<file path="src/rtl/motor_pkg.sv">
// motor_pkg
//   Shared definitions for the two-motor H-bridge ramp controller:
//   register offsets, channel state encodings, command field positions,
//   the target record carried from the APB decode to each channel, and
//   the clamp/step helpers used by the decode and the channel ramp.
package motor_pkg;

  localparam int DUTY_W  = 10;  // holds 0..PERIOD for PERIOD up to 1023
  localparam int GAP_W   = DUTY_W + 1;
  localparam int DIR_BIT = 16;
  localparam int MAG_MSB = 15;
  localparam int MAG_W   = MAG_MSB + 1;

  localparam logic [7:0] CMD_L  = 8'h00;
  localparam logic [7:0] CMD_R  = 8'h04;
  localparam logic [7:0] STATUS = 8'h08;
  localparam logic [7:0] DUTY_R = 8'h0C;

  typedef enum logic [1:0] {
    RUN   = 2'd0,
    BRAKE = 2'd1,
    DEAD  = 2'd2
  } chan_state_e;

  typedef struct packed {
    logic              dir;
    logic [DUTY_W-1:0] mag;
  } target_t;

  // Commanded magnitudes above the PWM period saturate at the period.
  function automatic logic [DUTY_W-1:0] clamp_mag(input logic [MAG_W-1:0] mag,
                                                  input int unsigned       limit);
    if (mag > MAG_W'(limit)) return DUTY_W'(limit);
    return mag[DUTY_W-1:0];
  endfunction

  // Move cur one step toward tgt, landing exactly on tgt when closer than a step.
  function automatic logic [DUTY_W-1:0] step_toward(input logic [DUTY_W-1:0] cur,
                                                    input logic [DUTY_W-1:0] tgt,
                                                    input int unsigned       step);
    logic [GAP_W-1:0] gap;
    if (cur < tgt) begin
      gap = {1'b0, tgt} - {1'b0, cur};
      return (gap <= GAP_W'(step)) ? tgt : cur + DUTY_W'(step);
    end
    if (cur > tgt) begin
      gap = {1'b0, cur} - {1'b0, tgt};
      return (gap <= GAP_W'(step)) ? tgt : cur - DUTY_W'(step);
    end
    return cur;
  endfunction

endpackage

</file>
<file path="src/rtl/motor_ramp_chan.sv">
// motor_ramp_chan
//   One motor channel: RUN/BRAKE/DEAD sequencer, duty register, dead-time
//   counter and the A/B bridge-input mapping. Duty moves one STEP per tick;
//   a direction change ramps to zero, idles DEADTIME cycles, then flips.
// Ports
//   clk, rst_n    clock, asynchronous active-low reset
//   tick_i        shared ramp tick (one cycle wide)
//   lock_i        forces duty 0 and RUN; dir is preserved
//   target_i      latest commanded direction/magnitude
//   duty_o        current duty magnitude
//   state_o       current sequencer state
//   pw_a_o/pw_b_o bridge duties; at most one is nonzero
module motor_ramp_chan
  import motor_pkg::*;
#(
  parameter int STEP     = 10,
  parameter int DEADTIME = 50000
) (
  input  logic              clk,
  input  logic              rst_n,
  input  logic              tick_i,
  input  logic              lock_i,
  input  target_t           target_i,
  output logic [DUTY_W-1:0] duty_o,
  output chan_state_e       state_o,
  output logic [31:0]       pw_a_o,
  output logic [31:0]       pw_b_o
);

  localparam int DCW = (DEADTIME > 1) ? $clog2(DEADTIME) : 1;

  chan_state_e       state_q, state_d;
  logic [DUTY_W-1:0] duty_q,  duty_d;
  logic              dir_q,   dir_d;
  logic [DCW-1:0]    dead_q,  dead_d;

  always_comb begin
    // NOTE: every variable gets its hold value first so no path can leave one unassigned (no latch).
    state_d = state_q;
    duty_d  = duty_q;
    dir_d   = dir_q;
    dead_d  = dead_q;
    // Lock takes priority over the tick.
    if (lock_i) begin
      state_d = RUN;
      duty_d  = '0;
      dead_d  = '0;
    end else begin
      unique case (state_q)
        RUN: if (tick_i) begin
          if (target_i.dir != dir_q) state_d = BRAKE;
          else                       duty_d  = step_toward(duty_q, target_i.mag, STEP);
        end
        BRAKE: if (tick_i) begin
          if (duty_q == '0) begin
            state_d = DEAD;
            dead_d  = '0;
          end else begin
            duty_d = step_toward(duty_q, '0, STEP);
          end
        end
        DEAD: begin
          // Counts every cycle, independent of the tick.
          duty_d = '0;
          if (dead_q == DCW'(DEADTIME - 1)) begin
            dir_d   = ~dir_q;
            state_d = RUN;
            dead_d  = '0;
          end else begin
            dead_d = dead_q + 1'b1;
          end
        end
        default: state_d = RUN;
      endcase
    end
  end

  // NOTE: sequential state uses non-blocking assignments so every register samples pre-edge values.
  always_ff @(posedge clk or negedge rst_n) begin
    if (!rst_n) begin
      state_q <= RUN;
      duty_q  <= '0;
      dir_q   <= 1'b0;
      dead_q  <= '0;
    end else begin
      state_q <= state_d;
      duty_q  <= duty_d;
      dir_q   <= dir_d;
      dead_q  <= dead_d;
    end
  end

  assign duty_o  = duty_q;
  assign state_o = state_q;
  assign pw_a_o  = dir_q ? '0 : {{(32-DUTY_W){1'b0}}, duty_q};
  assign pw_b_o  = dir_q ? {{(32-DUTY_W){1'b0}}, duty_q} : '0;

endmodule

</file>
<file path="src/rtl/motor_ramp_ctrl.sv">
// motor_ramp_ctrl
//   APB3 slave ramping the four H-bridge PWM duties of two motors toward
//   software targets, with dead-time on reversal and a sensor-loss lockout.
//   Optional feature macro: MOTOR_CMD_TIMEOUT_EN (command watchdog that zeroes
//   both targets after 2^27 cycles without a CMD write; flagged in STATUS[5]).
// Ports
//   PCLK, PRESERN        clock, asynchronous active-low reset
//   PSEL/PENABLE/PWRITE  APB control; PADDR[7:0] decoded; PWDATA write data
//   PRDATA               registered read data (loaded in the setup cycle)
//   PREADY=1, PSLVERR=0  no wait states, no errors
//   sensor               IR receiver, 1 = beam seen
//   pw1..pw4             left A/B, right A/B duties
//   locked               high during lockout
module motor_ramp_ctrl
  import motor_pkg::*;
#(
  parameter int PERIOD    = 1000,
  parameter int RAMP_DIV  = 10000,
  parameter int STEP      = 10,
  parameter int DEADTIME  = 50000,
  parameter int SENSE_CYC = 20000000,
  parameter int LOCK_CYC  = 500000000
) (
  input  logic        PCLK,
  input  logic        PRESERN,
  input  logic        PSEL,
  input  logic        PENABLE,
  input  logic        PWRITE,
  input  logic [31:0] PADDR,
  input  logic [31:0] PWDATA,
  output logic [31:0] PRDATA,
  output logic        PREADY,
  output logic        PSLVERR,
  input  logic        sensor,
  output logic [31:0] pw1,
  output logic [31:0] pw2,
  output logic [31:0] pw3,
  output logic [31:0] pw4,
  output logic        locked
);

  localparam int TW = (RAMP_DIV  > 1) ? $clog2(RAMP_DIV)  : 1;
  localparam int SW = (SENSE_CYC > 1) ? $clog2(SENSE_CYC) : 1;
  localparam int LW = (LOCK_CYC  > 1) ? $clog2(LOCK_CYC)  : 1;

  logic [TW-1:0]     tick_cnt_q, tick_cnt_d;
  logic [SW-1:0]     sense_cnt_q, sense_cnt_d;
  logic [LW-1:0]     lock_cnt_q, lock_cnt_d;
  logic              locked_q, locked_d;
  target_t           tgt_l_q, tgt_l_d, tgt_r_q, tgt_r_d;
  logic [31:0]       prdata_q, prdata_d, rd_data;
  logic              tick, lock_enter, chan_lock, cmd_wr;
  logic [DUTY_W-1:0] duty_l, duty_r;
  chan_state_e       st_l, st_r;
  logic              wd_flag;
  logic [7:0]        addr;
  logic              unused_bits;

  assign addr        = PADDR[7:0];
  assign unused_bits = ^{PADDR[31:8], PWDATA[31:17]};
  assign tick        = (tick_cnt_q == TW'(RAMP_DIV - 1));
  assign lock_enter  = !locked_q && !sensor && (sense_cnt_q == SW'(SENSE_CYC - 1));
  assign chan_lock   = lock_enter || locked_q;
  assign cmd_wr      = PSEL && PENABLE && PWRITE && !locked_q && (addr == CMD_L || addr == CMD_R);

  // Divider, sensor-loss detector and lockout timer.
  always_comb begin
    tick_cnt_d  = tick ? '0 : tick_cnt_q + 1'b1;
    sense_cnt_d = (locked_q || sensor || lock_enter) ? '0 : sense_cnt_q + 1'b1;
    locked_d    = locked_q;
    lock_cnt_d  = '0;
    if (lock_enter) begin
      locked_d = 1'b1;
    end else if (locked_q) begin
      if (lock_cnt_q == LW'(LOCK_CYC - 1)) locked_d = 1'b0;
      else                                 lock_cnt_d = lock_cnt_q + 1'b1;
    end
  end

`ifdef MOTOR_CMD_TIMEOUT_EN
  logic [26:0] wd_cnt_q, wd_cnt_d;
  logic        wd_to_q, wd_to_d;
  logic        wd_fire;

  assign wd_fire = (wd_cnt_q == '1) && !wd_to_q;
  assign wd_flag = wd_to_q;

  always_comb begin
    wd_cnt_d = (wd_cnt_q == '1) ? wd_cnt_q : wd_cnt_q + 1'b1;
    wd_to_d  = wd_to_q || wd_fire;
    if (cmd_wr) begin
      wd_cnt_d = '0;
      wd_to_d  = 1'b0;
    end
  end

  always_ff @(posedge PCLK or negedge PRESERN) begin
    if (!PRESERN) begin
      wd_cnt_q <= '0;
      wd_to_q  <= 1'b0;
    end else begin
      wd_cnt_q <= wd_cnt_d;
      wd_to_q  <= wd_to_d;
    end
  end
`else
  logic wd_fire;
  assign wd_fire = 1'b0;
  assign wd_flag = 1'b0;
`endif

  // Target registers: lockout entry beats a same-cycle write; a write beats the watchdog.
  always_comb begin
    tgt_l_d = tgt_l_q;
    tgt_r_d = tgt_r_q;
    if (wd_fire) begin
      tgt_l_d = '0;
      tgt_r_d = '0;
    end
    if (cmd_wr) begin
      if (addr == CMD_L) tgt_l_d = '{dir: PWDATA[DIR_BIT], mag: clamp_mag(PWDATA[MAG_MSB:0], PERIOD)};
      else               tgt_r_d = '{dir: PWDATA[DIR_BIT], mag: clamp_mag(PWDATA[MAG_MSB:0], PERIOD)};
    end
    if (lock_enter) begin
      tgt_l_d = '0;
      tgt_r_d = '0;
    end
  end

  always_comb begin
    rd_data = '0;
    unique case (addr)
      STATUS: begin
        rd_data[0]     = locked_q;
        rd_data[2:1]   = st_l;
        rd_data[4:3]   = st_r;
        rd_data[5]     = wd_flag;
        rd_data[25:16] = duty_l;
      end
      DUTY_R:  rd_data[DUTY_W-1:0] = duty_r;
      default: rd_data = '0;
    endcase
    prdata_d = (PSEL && !PENABLE) ? rd_data : prdata_q;
  end

  always_ff @(posedge PCLK or negedge PRESERN) begin
    if (!PRESERN) begin
      tick_cnt_q  <= '0;
      sense_cnt_q <= '0;
      lock_cnt_q  <= '0;
      locked_q    <= 1'b0;
      tgt_l_q     <= '0;
      tgt_r_q     <= '0;
      prdata_q    <= '0;
    end else begin
      tick_cnt_q  <= tick_cnt_d;
      sense_cnt_q <= sense_cnt_d;
      lock_cnt_q  <= lock_cnt_d;
      locked_q    <= locked_d;
      tgt_l_q     <= tgt_l_d;
      tgt_r_q     <= tgt_r_d;
      prdata_q    <= prdata_d;
    end
  end

  motor_ramp_chan #(.STEP(STEP), .DEADTIME(DEADTIME)) u_chan_l (
    .clk      (PCLK),
    .rst_n    (PRESERN),
    .tick_i   (tick),
    .lock_i   (chan_lock),
    .target_i (tgt_l_q),
    .duty_o   (duty_l),
    .state_o  (st_l),
    .pw_a_o   (pw1),
    .pw_b_o   (pw2)
  );

  motor_ramp_chan #(.STEP(STEP), .DEADTIME(DEADTIME)) u_chan_r (
    .clk      (PCLK),
    .rst_n    (PRESERN),
    .tick_i   (tick),
    .lock_i   (chan_lock),
    .target_i (tgt_r_q),
    .duty_o   (duty_r),
    .state_o  (st_r),
    .pw_a_o   (pw3),
    .pw_b_o   (pw4)
  );

  assign PRDATA  = prdata_q;
  assign PREADY  = 1'b1;
  assign PSLVERR = 1'b0;
  assign locked  = locked_q;

endmodule

</file>
<file path="config.mk">
export PLATFORM = ihp-sg13g2
export DESIGN_NAME = motor_ramp_ctrl
export DESIGN_NICKNAME = d
export VERILOG_FILES = /design/src/rtl/motor_pkg.sv /design/src/rtl/motor_ramp_chan.sv /design/src/rtl/motor_ramp_ctrl.sv
export SDC_FILE = /design/constraint.sdc
export NUM_CORES = 1
export LEC_CHECK = 0
export BUFFER_PORTS_ARGS = -buffer_cell sg13g2_buf_2
export CAP_MARGIN = 20
export CORE_MARGIN = 24
export CORE_UTILIZATION = 30
export CTS_BUF_LIST = sg13g2_buf_4
export DETAILED_ROUTE_END_ITERATION = 6
export SYNTH_ARGS = -nofsm -noshare
export SYNTH_HDL_FRONTEND = slang
export SYNTH_SLANG_ARGS = --single-unit
export TNS_END_PERCENT = 100
</file>
<file path="constraint.sdc">
create_clock -name PCLK -period 5.8 [get_ports PCLK]
set_input_delay 0.87 -clock PCLK [delete_from_list [all_inputs] [get_ports PCLK]]
set_output_delay 0.87 -clock PCLK [all_outputs]
set_load 0.03 [all_outputs]
</file>
After elaboration in Yosys (flattened, before gate mapping)
Cells that the tools add are included.
W data, S select, Z words.

storage, ports and cells
  register bits = 169
  bits of input ports = 70
  output and inout bits = 163
  word-level logic and storage cells = 229

cells by class
  add/sub/neg operators = 13
  $lt $le $gt $ge = 13
  equality and inequality tests = 33
  mux-type cells = 115
  bitwise logic cells = 3
  reduce and logical (&&, ||, !) cells = 35

operator list
  operator                 count
  $mux W10                 36
  $mux W16                 8
  $mux W29                 3
  $mux W11                 6
  $pmux W16 S2             2
  $pmux W10 S3             2
  $le A11 B4 Y1 const B    4
  $sub A10 B10 Y11         4
  $mux W1                  40
  $add A16 B1 Y16 const B  2
  $eq A16 B16 Y1 const B   2
  $add A29 B1 Y29 const B  1
  $eq A29 B29 Y1 const B   1
  $add A25 B1 Y25 const B  1
  $eq A25 B25 Y1 const B   1
  $mux W25                 1
  $mux W2                  12
  $ne A3 B2 Y1 const B     8
  $ne A3 B3 Y1 const B     8
  $add A10 B4 Y10 const B  2
  $gt A10 B1 Y1 const B    2
  $gt A10 B10 Y1           2
  $le A10 B4 Y1 const B    2
  $logic_not A10 Y1        2
  29 further kinds         60

Longest topological paths before layout
Gate-level depths: netlist of the first run.

  depth in word-level cells = 17
  gate-level depth with buffers = 17

Hierarchy
Synthesis of the first run repeated with hierarchy kept, for this count alone.

unflattened totals
  cells, all modules = 1,694
  area, all modules = 22,841.4 µm²

by module, submodules not included
  module                       times used  cells each  area an instance (µm²)  seq. area each (µm²)
  motor_ramp_ctrl              1           567         9,907.6                 5,437.8
  motor_ramp_chan at u_chan_l  1           567         6,556.8                 1,420.7
  motor_ramp_chan at u_chan_r  1           560         6,377.0                 1,420.7

Worst setup path after synthesis of the first run
No wires, ideal clock.

  kind = input port to flip-flop
  start = input sensor
  end = register u_chan_r.duty_q[8] (netlist: u_chan_r.duty_o[8])
  setup time = 0.125 ns
  data arrival time = 2.127 ns
  data required time = 5.675 ns
  slack = 3.548 ns
  stages on the path = 11
  path buffers = 2
  cells stage by stage = nor4_1 nand4_1 nor3_1 or2_1 buf_1 or3_1 buf_1 o21ai_1 a221oi_1 nand2b_1 a21oi_1

on the way
  cells in the longest elaborated chain, start to end = 6
  elaborated cells between the ends (all ways) = 13
  classes of those cells = eq/ne (6); mux (1); reduce/logical (6)

ends and longest elaborated chain
  what                                                   line                   source
  start, declared                                        motor_ramp_ctrl.sv:34  input logic sensor,
  $logic_not A1 Y1 *                                     motor_ramp_ctrl.sv:62  assign lock_enter = !locked_q && !sensor && (sense_cnt_q == SW'(SENSE_CYC - 1));
  $logic_and A1 B1 Y1 * (2 in series)                    motor_ramp_ctrl.sv:62
  $logic_or A1 B1 Y1 *                                   motor_ramp_ctrl.sv:63  assign chan_lock = lock_enter || locked_q;
  $ne A4 B2 Y1 (no source line) (tied with other cells)  n/a
  $reduce_and A7 Y1 (no source line)                     n/a
  end signal, assigned                                   motor_ramp_chan.sv:87  duty_q <= duty_d;
  end, declared                                          motor_ramp_chan.sv:33  logic [DUTY_W-1:0] duty_q, duty_d;

Mark *: on every way between the ends. The rest lies on a longest branch, timed or not.
A chain may end at the register's enable or synchronous reset.

Worst setup path in the final report of the first run
  start = register u_chan_r.duty_q[2] (netlist: u_chan_r.duty_o[2])
  end = register u_chan_r.duty_q[5] (netlist: u_chan_r.duty_o[5])

on the way
  cells in the longest elaborated chain, start to end = 11
  elaborated cells between the ends (all ways) = 46
  classes of those cells = add/sub (4); order compare (6); eq/ne (3); mux (31); reduce/logical (2)

ends and longest elaborated chain
  what                                                line                                    source
  $sub A10 B10 Y11 or $lt A10 B10 Y1 (tied branches)  motor_pkg.sv:43, motor_pkg.sv:42
  $le A11 B4 Y1 or $mux W1 (tied branches)            motor_pkg.sv:44, motor_pkg.sv:42
  $mux W10 or $mux W1 (tied branches)                 motor_pkg.sv:44, motor_ramp_chan.sv:51
  $mux W10 or $mux W1 (tied branches)                 motor_pkg.sv:42, motor_ramp_chan.sv:50
  $mux W10 or $mux W1 (tied branches)                 motor_pkg.sv:46, motor_ramp_chan.sv:49
  $mux W10 or $mux W1 (tied branches)                 motor_pkg.sv:50, motor_ramp_chan.sv:44
  $mux W10                                            motor_pkg.sv:46                         if (cur > tgt) begin
  $mux W10                                            motor_ramp_chan.sv:51                   if (target_i.dir != dir_q) state_d = BRAKE;
  $mux W10                                            motor_ramp_chan.sv:50                   RUN: if (tick_i) begin
  $pmux W10 S3                                        motor_ramp_chan.sv:49                   unique case (state_q)
  $mux W10                                            motor_ramp_chan.sv:44                   if (lock_i) begin

Several ways; a longest one is shown, not always the timed one. The select of a mux whose other input is x is not followed.

==> results.md, run 1 <==
- Outcome: finished with violations
- Failing checks: fanout limit
- CTS Sinks: 169
- Slew @ Worst Pin: 576 ps
- CTS clk-pin slew, worst paths: 40 ps
- Detail Route Antenna Nets: 0
- Final period util: 47.9%
- Synth unique cells: 38
- Gr ovfl total: 0
- Row cnt: 70
- Gates resized, CTS repair: 0
- CTS tree: built
- Worst path slowest cell: nand4_1
- Initial drt markers: 635
- Max Used Layer: Metal5
- Clock Skew: 14.2 ps
- DP Cell Count: 1648
- Root Buffer Master: buf_4
- Tap cells: 0
- Metal2 Routed Length: 24.2 mm
- CTS Hold Bufs: 0
- Share of cells above drive strength 1: 9.32%
- Critical path class: flop to flop
- Slew Limit Fails: 0
- Max transition margin: 77.0%
- Prevailing post-synth register cell: dfrbpq_1
- Post-DR vias/cell: 6.24
- Bufs on Longest Clock Path: 3
- DRT Pass-1 Iters: 5
- Syn Area/Cell: 13.5 um2
- GP Congestion: 0.529
- Die Area: 99400 um2
- Io pins: 233
- Via count: 10700
- Final wirelength: 45.9 mm
- Pwr Density: 100 nW/um2
- #FFs+latches synth: 169
- Starting Density: 30.3%
- Most frequent cells in the layout: dfrbpq_1, nand2_1, nor2_1, o21ai_1, buf_1
- Post-DP HPWL: 36.8 mm
- Clock buffers created by TritonCTS: 49
- Residual DRC count: 0
- Crit. End Element: flop
- RSZ-0062 raised after global routing: no
- Metal3 Wirelength: 20.5 mm
- Final #Nets: 1769
- CP startpoint kind: flop
- Most common cell after layout, fill and taps aside: dfrbpq_1
- Syn-to-layout area delta: 5.12%
- Antenna violations before repair: 0
- Die W: 315 um
- Max_cap viols: 0
- Final setup vio count: 0
- Hold Fails Final Rpt: 0
- FILL cells: 4746
- Critical Path RT: 6080 ps
- Tightest Hold Check Type: flop to flop
- Global-route wire length before repair: 70.5 mm
- Total Neg Setup Slack: 0 ps
- Core Area: 70600 um2
- Vias in the first global route: 10600
- Max incr delay on CP: 410 ps
- Critical Path AT: 3060 ps
- Largest net degree at the start of global routing: 17
- Metal4 WL post-DR: 1.15 mm
- Tmin final: 2780 ps
- Worst-skew pair later-pin latency: 390 ps
- Synthesized area: 21400 um2
- # port buffers: 91
- Pleak: 3070 nW
- Maximum VDD drop: 2660 uV
- H-tree levels: 5
- N_diodes: 0
- Max Freq: 360 MHz
- Gr usage total: 5.85%
- CP Max Fanout: 8
- Fin cells: 1706
- Most frequent CP cell: o21ai_1
- Ys Warns: 1
- Mapped Cells: 1587
- CP cell instances: buf_1 > nor2b_1 > a21o_1 > a221oi_1 > o21ai_1 > o21ai_1 > nand3b_1 > o21ai_1 > nand4_1 > buf_1 > a21oi_1 > o21ai_1 > o21ai_1 > a21o_1
- Max-fanout violation count: 1
- Seq/Total Area, Yosys: 38.6%
- Die Span Y: 315 um
- DR WL/cell: 26.9 um
- Post-CTS Setup Inserts: 0
==> final cells by class <==
type	count	area [um2]	area share, %
Clock buffer	49	711	3.16
Clock inverter	9	49.0	0.217
Inverter	75	415	1.84
Multi-Input combinational cell	1109	10800	47.8
Sequential cell	169	8280	36.8
Tie cell	102	740	3.29
Timing Repair Buffer	193	1570	6.95
==> per-stage QoR <==
stage | total power [mW] | util (%) | hold WS [ps] | cell area (um2) | worst slack, ps
4_1_cts | 2.26 | 31.9 | 293 | 22500 | 3080
5_1_grt | 2.32 | 31.9 | 304 | 22500 | 2820
3_5_place_dp | 1.66 | 30.8 | 278 | 21800 | 2840
3_3_place_gp | 1.66 | 30.8 | 270 | 21800 | 2830
2_1_floorplan | 1.64 | - | 259 | 22200 | 3550
6_report | 2.25 | 31.9 | 289 | 22500 | 3020
==> flip-flops by register name, summed over array words and instances (netlist names), 2 cells and up <==
| name | flops |
|---|---|
| u_chan_r.dead_q | 16 |
| tgt_r_q | 11 |
| PRDATA | 20 |
| u_chan_r.duty_o | 10 |
| tick_cnt_q | 14 |
| u_chan_l.state_o | 2 |
| lock_cnt_q | 29 |
| tgt_l_q | 11 |
| u_chan_l.duty_o | 10 |
| u_chan_r.state_o | 2 |
| sense_cnt_q | 25 |
| u_chan_l.dead_q | 16 |
==> synth_stat cells, types with 8 or more instances <==
| library cell | count | area [um2] |
|---|---|---|
| mux2_1 | 11 | 200 |
| a22oi_1 | 42 | 456 |
| nor4_1 | 27 | 294 |
| xnor2_1 | 54 | 784 |
| and3_1 | 14 | 178 |
| buf_2 | 31 | 281 |
| and4_1 | 8 | 116 |
| buf_1 | 184 | 1340 |
| o21ai_1 | 140 | 1270 |
| nand4_1 | 29 | 316 |
| nand2_1 | 158 | 1150 |
| inv_1 | 73 | 397 |
| nand2b_1 | 45 | 408 |
| nand3b_1 | 17 | 216 |
| or2_1 | 17 | 154 |
| a21oi_1 | 92 | 835 |
| nor2b_1 | 46 | 417 |
| xor2_1 | 42 | 610 |
| buf_8 | 10 | 236 |
| a221oi_1 | 21 | 305 |
| and2_1 | 52 | 472 |
| a21o_1 | 28 | 356 |
| nor2_1 | 154 | 1120 |
| nor3_1 | 37 | 336 |
| nand3_1 | 48 | 435 |
| dfrbpq_1 | 169 | 8280 |
==> per-layer routing <==
layer	up-vias	track usage (%)
Metal5	-	0
Metal4	2	0.00859
Metal3	234	9.75
Metal2	4920	14.0
Metal1	5495	-
==> cells by family (layout without fill, tap and decap cells) <==
| logic type | after synthesis | after routing | synth area share, % |
|---|---|---|---|
| other cells | 2 | 102 | 0.0677 |
| compound gates | 323 | 323 | 15.0 |
| flops | 169 | 169 | 38.6 |
| buf+inv | 307 | 326 | 11.1 |
| mux | 11 | 11 | 0.931 |
| xor+xnor | 96 | 96 | 6.50 |
| simple gates | 679 | 679 | 27.8 |
==> path summary, 6_finish.rpt <==
path,startpoint,end,slack [ps],depth (start not counted)
min reg2reg,tick_cnt_q[2],tick_cnt_q[2],290,1
max,u_chan_r.duty_o[2],u_chan_r.duty_o[5],3020,14
min,tick_cnt_q[2],tick_cnt_q[2],290,1
max in group asynchronous,PRESERN,PRDATA[6],3580,7
max reg2reg,u_chan_r.duty_o[2],u_chan_r.duty_o[5],3020,14
min in group asynchronous,PRESERN,u_chan_l.dead_q[8],730,1
==> power by group <==
group / switching (mW) / internal [mW]
registers: 0.0000651 / 1.56
clock network: 0.297 / 0.314
logic: 0.0656 / 0.0101
total: 0.363 / 1.89
==> critical path, delay by kind of cell (launching register included) <==
| family | cells | cell delay, ps |
|---|---|---|
| AOI/OAI and AO/OA | 9 | 1150 |
| and+or+nand+nor | 3 | 820 |
| buffers and inverters | 2 | 420 |
| DFF | 1 | 280 |
Power figures use the tool's default switching activity.
==> run 2, diff against run 1 <==
==> constraint.sdc (replaced) <==
create_clock -name PCLK -period 2.85 [get_ports PCLK]
set_input_delay 0.4275 -clock PCLK [delete_from_list [all_inputs] [get_ports PCLK]]
set_output_delay 0.4275 -clock PCLK [all_outputs]
set_load 0.03 [all_outputs]
==> run 2 against run 1 <==
  * Clock-buffer cell count did not move
  * The flow still finishes with violations (fanout limit)
  * Core utilization rose by 0.13 points
  * Critical path depth fell by 2
  * Wire length rose by 1.4%
  * Global-route usage rose by 0.10 points
  * Highest routed layer unchanged
  * Sequential share of layout area fell by 0.14 points
  * Combinational power rose by 100%
  * Worst setup slack got worse by 2700 ps
  * Clock skew barely moved
==> results.md, run 2 (synthesis gave the netlist of run 1 again) <==
- Gates resized, CTS repair: 0 (unchanged)
- Metal2 Routed Length: 24.3 mm (+0.47%)
- Clock Skew: 14.3 ps (+0.0638 ps)
- Row cnt: 70 (unchanged)
- Vias in the first global route: 10800 (+1.6%)
- Most common cell after layout, fill and taps aside: dfrbpq_1
- Die Area: 99400 um2 (unchanged)
- Max transition margin: 82.0% (+5.0 points)
- Final worst slack: 310 ps (-2710 ps)
- Final period util: 89.1% (+41 points)
- Reg-to-reg setup timing slack: 310 ps (-2710 ps)
- Initial drt markers: 644 (+1.4%)
- Worst-skew pair later-pin latency: 400 ps (about the same)
- CP cell instances: inv_4 > o21ai_1 > nand3_1 > a22oi_1 > o21ai_1 > a21o_1 > nand2b_1 > a221oi_1 > mux2_1 > and2_2 > a221oi_1 > o21ai_1
- Residual DRC count: 0 (unchanged)
- Outcome: finished with violations
- Critical Path RT: 3100 ps (-2980 ps)
- Most frequent cells in the layout: dfrbpq_1, nand2_1, nor2_1, o21ai_1, buf_1
- Metal3 Wirelength: 20.8 mm (+1.5%)
- Final setup vio count: 0 (unchanged)
- Maximum VDD drop: 4370 uV (+64%)
- Die Span Y: 315 um (unchanged)
- CTS tree: built
- Tmin final: 2540 ps (-240 ps)
- Metal4 WL post-DR: 1.32 mm (+15%)
- Worst path slowest cell: a221oi_1
- Share of cells above drive strength 1: 9.31% (about the same)
- CTS Sinks: 169 (unchanged)
- Global-route wire length before repair: 71.8 mm (+1.8%)
- Pleak: 3060 nW (-0.28%)
- Via count: 10700 (+0.72%)
- Tightest Hold Check Type: input port to flop
- Slew @ Worst Pin: 452 ps (-125 ps)
- CTS Hold Bufs: 0 (unchanged)
- Io pins: 233 (unchanged)
- Top reg by flops: lock_cnt_q
- Root Buffer Master: buf_4
- Final #Nets: 1781 (+0.68%)
- Post-DP HPWL: 37.2 mm (+1.0%)
- Starting Density: 30.3% (unchanged)
- Final wirelength: 46.5 mm (+1.4%)
- Most frequent CP cell: o21ai_1
- Total Power: 4.60 mW (+100%)
- # port buffers: 91 (unchanged)
- Antenna violations before repair: 0 (unchanged)
- H-tree levels: 5 (unchanged)
- Pre-CTS setup slack: 417 ps (-2420 ps)
- CP startpoint kind: flop
- Detail Route Antenna Nets: 0 (unchanged)
- Max Used Layer: Metal5
- Gr usage total: 5.95% (+0.10 points)
- CP Max Fanout: 6 (-2)
- Critical Path AT: 2790 ps (-270 ps)
- Post-DR vias/cell: 6.24 (about the same)
- DR WL/cell: 27.1 um (+0.66%)
- Total Neg Setup Slack: 0 ps (unchanged)
- Die W: 315 um (unchanged)
- Tap cells: 0 (unchanged)
- Largest net degree at the start of global routing: 17 (unchanged)
- Max Freq: 394 MHz (+9.4%)
- RSZ-0062 raised after global routing: no
- Max-fanout violation count: 1 (unchanged)
- Bufs on Longest Clock Path: 3 (unchanged)
- Pwr Density: 203 nW/um2 (+100%)
- GP Congestion: 0.532 (+0.64%)
- Crit. End Element: flop
- Gr ovfl total: 0 (unchanged)
- Syn-to-layout area delta: 5.54%
- CTS clk-pin slew, worst paths: 50 ps (about the same)
- Slew Limit Fails: 0 (unchanged)
- Core Area: 70600 um2 (unchanged)
- Max_cap viols: 0 (unchanged)
- N_diodes: 0 (unchanged)
- Hold Fails Final Rpt: 0 (unchanged)
- Clock buffers created by TritonCTS: 49 (unchanged)
- Critical path class: flop to flop
- Post-CTS Setup Inserts: 0 (unchanged)
- DRT Pass-1 Iters: 5 (unchanged)
- Max reg flops: 29 (unchanged)
- Max incr delay on CP: 350 ps (-60 ps)
- Final hold slack: 222 ps (-67.1 ps)
- Failing checks: fanout limit
run 2: changes by cell type in the layout (fill, tap and decap cells not counted):
cell / before / now
buf_1: 102 / 113
buf_2: 91 / 92
run 2: worst max-delay path, delay by kind of cell, from the launching register on:
kind	cells	cell delay (ps)
AO/OA/AOI/OAI	7	1340
multiplexers	1	260
buffers and inverters	1	50
AND/OR/NAND/NOR	3	450
flip-flops	1	290
run 2: final cells by class:
class	instances	area (um2)
clock inverters	9	49.0
flip-flops and latches	169	8280
multi-input cells	1109	10800
inverters	75	415
repair buffers	205	1650
tie cells	102	740
fillers	4765	48000
clock buffers	49	711
run 2: worst paths after layout:
kind | startpoint | endpoint | cells after the start
setup / recovery | tgt_l_q[0] | u_chan_l.duty_o[8] | 12
hold / removal | PWDATA[16] | tgt_r_q[10] | 3
setup reg to reg | tgt_l_q[0] | u_chan_l.duty_o[8] | 12
hold reg to reg | tick_cnt_q[2] | tick_cnt_q[2] | 1
max in group asynchronous | PRESERN | PRDATA[8] | 5
min in group asynchronous | PRESERN | sense_cnt_q[12] | 2
run 2: power breakdown:
part	switching [mW]	total, mW	internal (mW)
sequential	0.000138	3.18	3.18
combinational	0.134	0.155	0.0212
clock	0.617	1.26	0.639
run 2: stage by stage:
stage,cell area (um2),util (%),cells
2_1_floorplan,22200,-,1687
3_3_place_gp,21900,31.0,1660
3_5_place_dp,21900,31.0,1660
4_1_cts,22600,32.0,1718
5_1_grt,22600,32.0,1718
6_report,22600,32.0,1718
run 2: routing by layer:
metal / vias up / track usage (%)
Metal1: 5508 / -
Metal2: 4968 / 14.3
Metal3: 247 / 9.86
Metal4: 5 / 0.0558
Metal5: - / 0
==> run 3, diff against run 2 <==
--- a/config.mk
+++ b/config.mk
@@ -11,6 +11,7 @@
 export CORE_UTILIZATION = 30
 export CTS_BUF_LIST = sg13g2_buf_4
 export DETAILED_ROUTE_END_ITERATION = 6
+export MAX_ROUTING_LAYER = Metal4
 export SYNTH_ARGS = -nofsm -noshare
 export SYNTH_HDL_FRONTEND = slang
 export SYNTH_SLANG_ARGS = --single-unit
==> run 3 against run 2 <==
  * The run still ends with fanout limit unresolved
  * Clock power barely moved
  * Clock-buffer cell count did not move
  * Fmax barely moved
  * Register-to-register slack barely moved
  * Largest power group unchanged
==> results.md, run 3 (synthesis gave the netlist of run 1 again) <==
- Die Area: 99400 um2 (unchanged)
- N_diodes: 0 (unchanged)
- Pre-CTS setup slack: 417 ps (unchanged)
- Max reg flops: 29 (unchanged)
- Hold Fails Final Rpt: 0 (unchanged)
- Max_cap viols: 0 (unchanged)
- Reg-to-reg setup timing slack: 310 ps (about the same)
- DR WL/cell: 27.1 um (about the same)
- Post-DR vias/cell: 6.23 (-0.16%)
- Metal2 Routed Length: 24.3 mm (-0.18%)
- Final core occ: 32.0% (unchanged)
- Critical Path RT: 3100 ps (about the same)
- Syn-to-layout area delta: 5.54% (unchanged)
- Tightest Hold Check Type: input port to flop
- CTS Sinks: 169 (unchanged)
- Clock Skew: 15.3 ps (+0.990 ps)
- Tmin final: 2540 ps (-0.821 ps)
- # port buffers: 91 (unchanged)
- Bufs on Longest Clock Path: 3 (unchanged)
- Final worst slack: 311 ps (+0.821 ps)
- Slew @ Worst Pin: 432 ps (-20.1 ps)
- Gr usage total: 8.23% (+2.3 points)
- Residual DRC count: 0 (unchanged)
- Pwr Density: 203 nW/um2 (about the same)
- RSZ-0062 raised after global routing: no
- Reg2Reg Depth: 12 (unchanged)
- Most common cell after layout, fill and taps aside: dfrbpq_1
- Antenna violations before repair: 0 (unchanged)
- Outcome: finished with violations
- Critical Path AT: 2790 ps (about the same)
- Final period util: 89.1% (about the same)
- DRT Pass-1 Iters: 5 (unchanged)
- Total Power: 4.60 mW (about the same)
- Slew Limit Fails: 0 (unchanged)
- CP startpoint kind: flop
- Max-fanout violation count: 1 (unchanged)
- H-tree levels: 5 (unchanged)
- Detail Route Antenna Nets: 0 (unchanged)
- Worst-skew pair later-pin latency: 400 ps (about the same)
- Final cell area excluding filler cells: 22600 um2 (unchanged)
- Root Buffer Master: buf_4
- Max Freq: 394 MHz (about the same)
- Largest net degree at the start of global routing: 17 (unchanged)
- Io pins: 233 (unchanged)
- Maximum VDD drop: 4370 uV (about the same)
- Top reg by flops: lock_cnt_q
- Final #Nets: 1781 (unchanged)
- Initial drt markers: 616 (-4.3%)
- Worst Setup EP: u_chan_l.duty_o[8]
- Gates resized, CTS repair: 0 (unchanged)
- Share of cells above drive strength 1: 9.31% (unchanged)
- CTS clk-pin slew, worst paths: 50 ps (about the same)
- Post-CTS Setup Inserts: 0 (unchanged)
- Final wirelength: 46.5 mm (about the same)
- Metal4 WL post-DR: 1.48 mm (+12%)
- Row cnt: 70 (unchanged)
- Core Area: 70600 um2 (unchanged)
- Launch point of the worst path: tgt_l_q[0]
- Placement Cell Area: 21900 um2 (unchanged)
- Global-route wire length before repair: 72.1 mm (+0.42%)
- Gr ovfl total: 0 (unchanged)
- FILL cells: 4765 (unchanged)
- Via count: 10700 (-0.16%)
- Tap cells: 0 (unchanged)
- CTS tree: built
- Critical path class: flop to flop
- Die W: 315 um (unchanged)
- R2R Path End: u_chan_l.duty_o[8]
- Total Neg Setup Slack: 0 ps (unchanged)
- Clock buffers created by TritonCTS: 49 (unchanged)
- CP Max Fanout: 6 (unchanged)
- GP Congestion: 0.661 (+24%)
- Vias in the first global route: 10800 (+0.42%)
- Pleak: 3060 nW (unchanged)
- Metal3 Wirelength: 20.7 mm (-0.41%)
- Max transition margin: 82.8% (+0.80 points)
- Crit. End Element: flop
- Die Span Y: 315 um (unchanged)
- Final setup vio count: 0 (unchanged)
- Starting Density: 30.3% (unchanged)
- Worst reg2reg startpoint: tgt_l_q[0]
- CTS Hold Bufs: 0 (unchanged)
- Post-DP HPWL: 37.2 mm (unchanged)
- Most frequent cells in the layout: dfrbpq_1, nand2_1, nor2_1, o21ai_1, buf_1
- Failing checks: fanout limit
[run 3: critical path, cell delays in order (launching register included)]
cell,delay (ps)
dfrbpq_1,290
inv_4,50
o21ai_1,170
nand3_1,190
a22oi_1,260
o21ai_1,170
a21o_1,160
nand2b_1,100
a221oi_1,350
mux2_1,260
and2_2,180
a221oi_1,100
o21ai_1,130
[run 3: metal layers]
layer / up-vias / GRT usage (%) / part of all wire (%)
Metal5: - / - / 0
Metal4: 0 / 0.0301 / 3.2
Metal3: 267 / 9.85 / 45
Metal2: 4934 / 14.4 / 52
Metal1: 5510 / - / -
[run 3: layout make-up]
class | count | area, um2 | area share [%]
Clock buffer | 49 | 711 | 3.14
Clock inverter | 9 | 49.0 | 0.217
Sequential cell | 169 | 8280 | 36.6
Tie cell | 102 | 740 | 3.27
Timing Repair Buffer | 205 | 1650 | 7.32
Multi-Input combinational cell | 1109 | 10800 | 47.6
Inverter | 75 | 415 | 1.84
[run 3: worst min path at each step]
| stage | startpoint | endpoint | cells after the start |
|---|---|---|---|
| after detailed placement | tick_cnt_q[3] | tick_cnt_q[3] | 1 |
| final | PWDATA[16] | tgt_r_q[10] | 3 |
| after global placement | tick_cnt_q[2] | tick_cnt_q[2] | 1 |
| after floorplan | tick_cnt_q[0] | tick_cnt_q[0] | 1 |
| after global routing | PWDATA[16] | tgt_r_q[10] | 3 |
| after CTS | PWDATA[16] | tgt_r_q[10] | 3 |
[run 3: power breakdown]
| part | internal (mW) | switching, mW |
|---|---|---|
| logic | 0.0212 | 0.134 |
| clock network | 0.639 | 0.616 |
| registers | 3.18 | 0.000142 |
[run 3: per-stage QoR]
stage,hold WS (ps),std cells
after floorplan,259,1687
after global placement,271,1660
after detailed placement,275,1660
after CTS,196,1718
after global routing,183,1718
final,223,1718
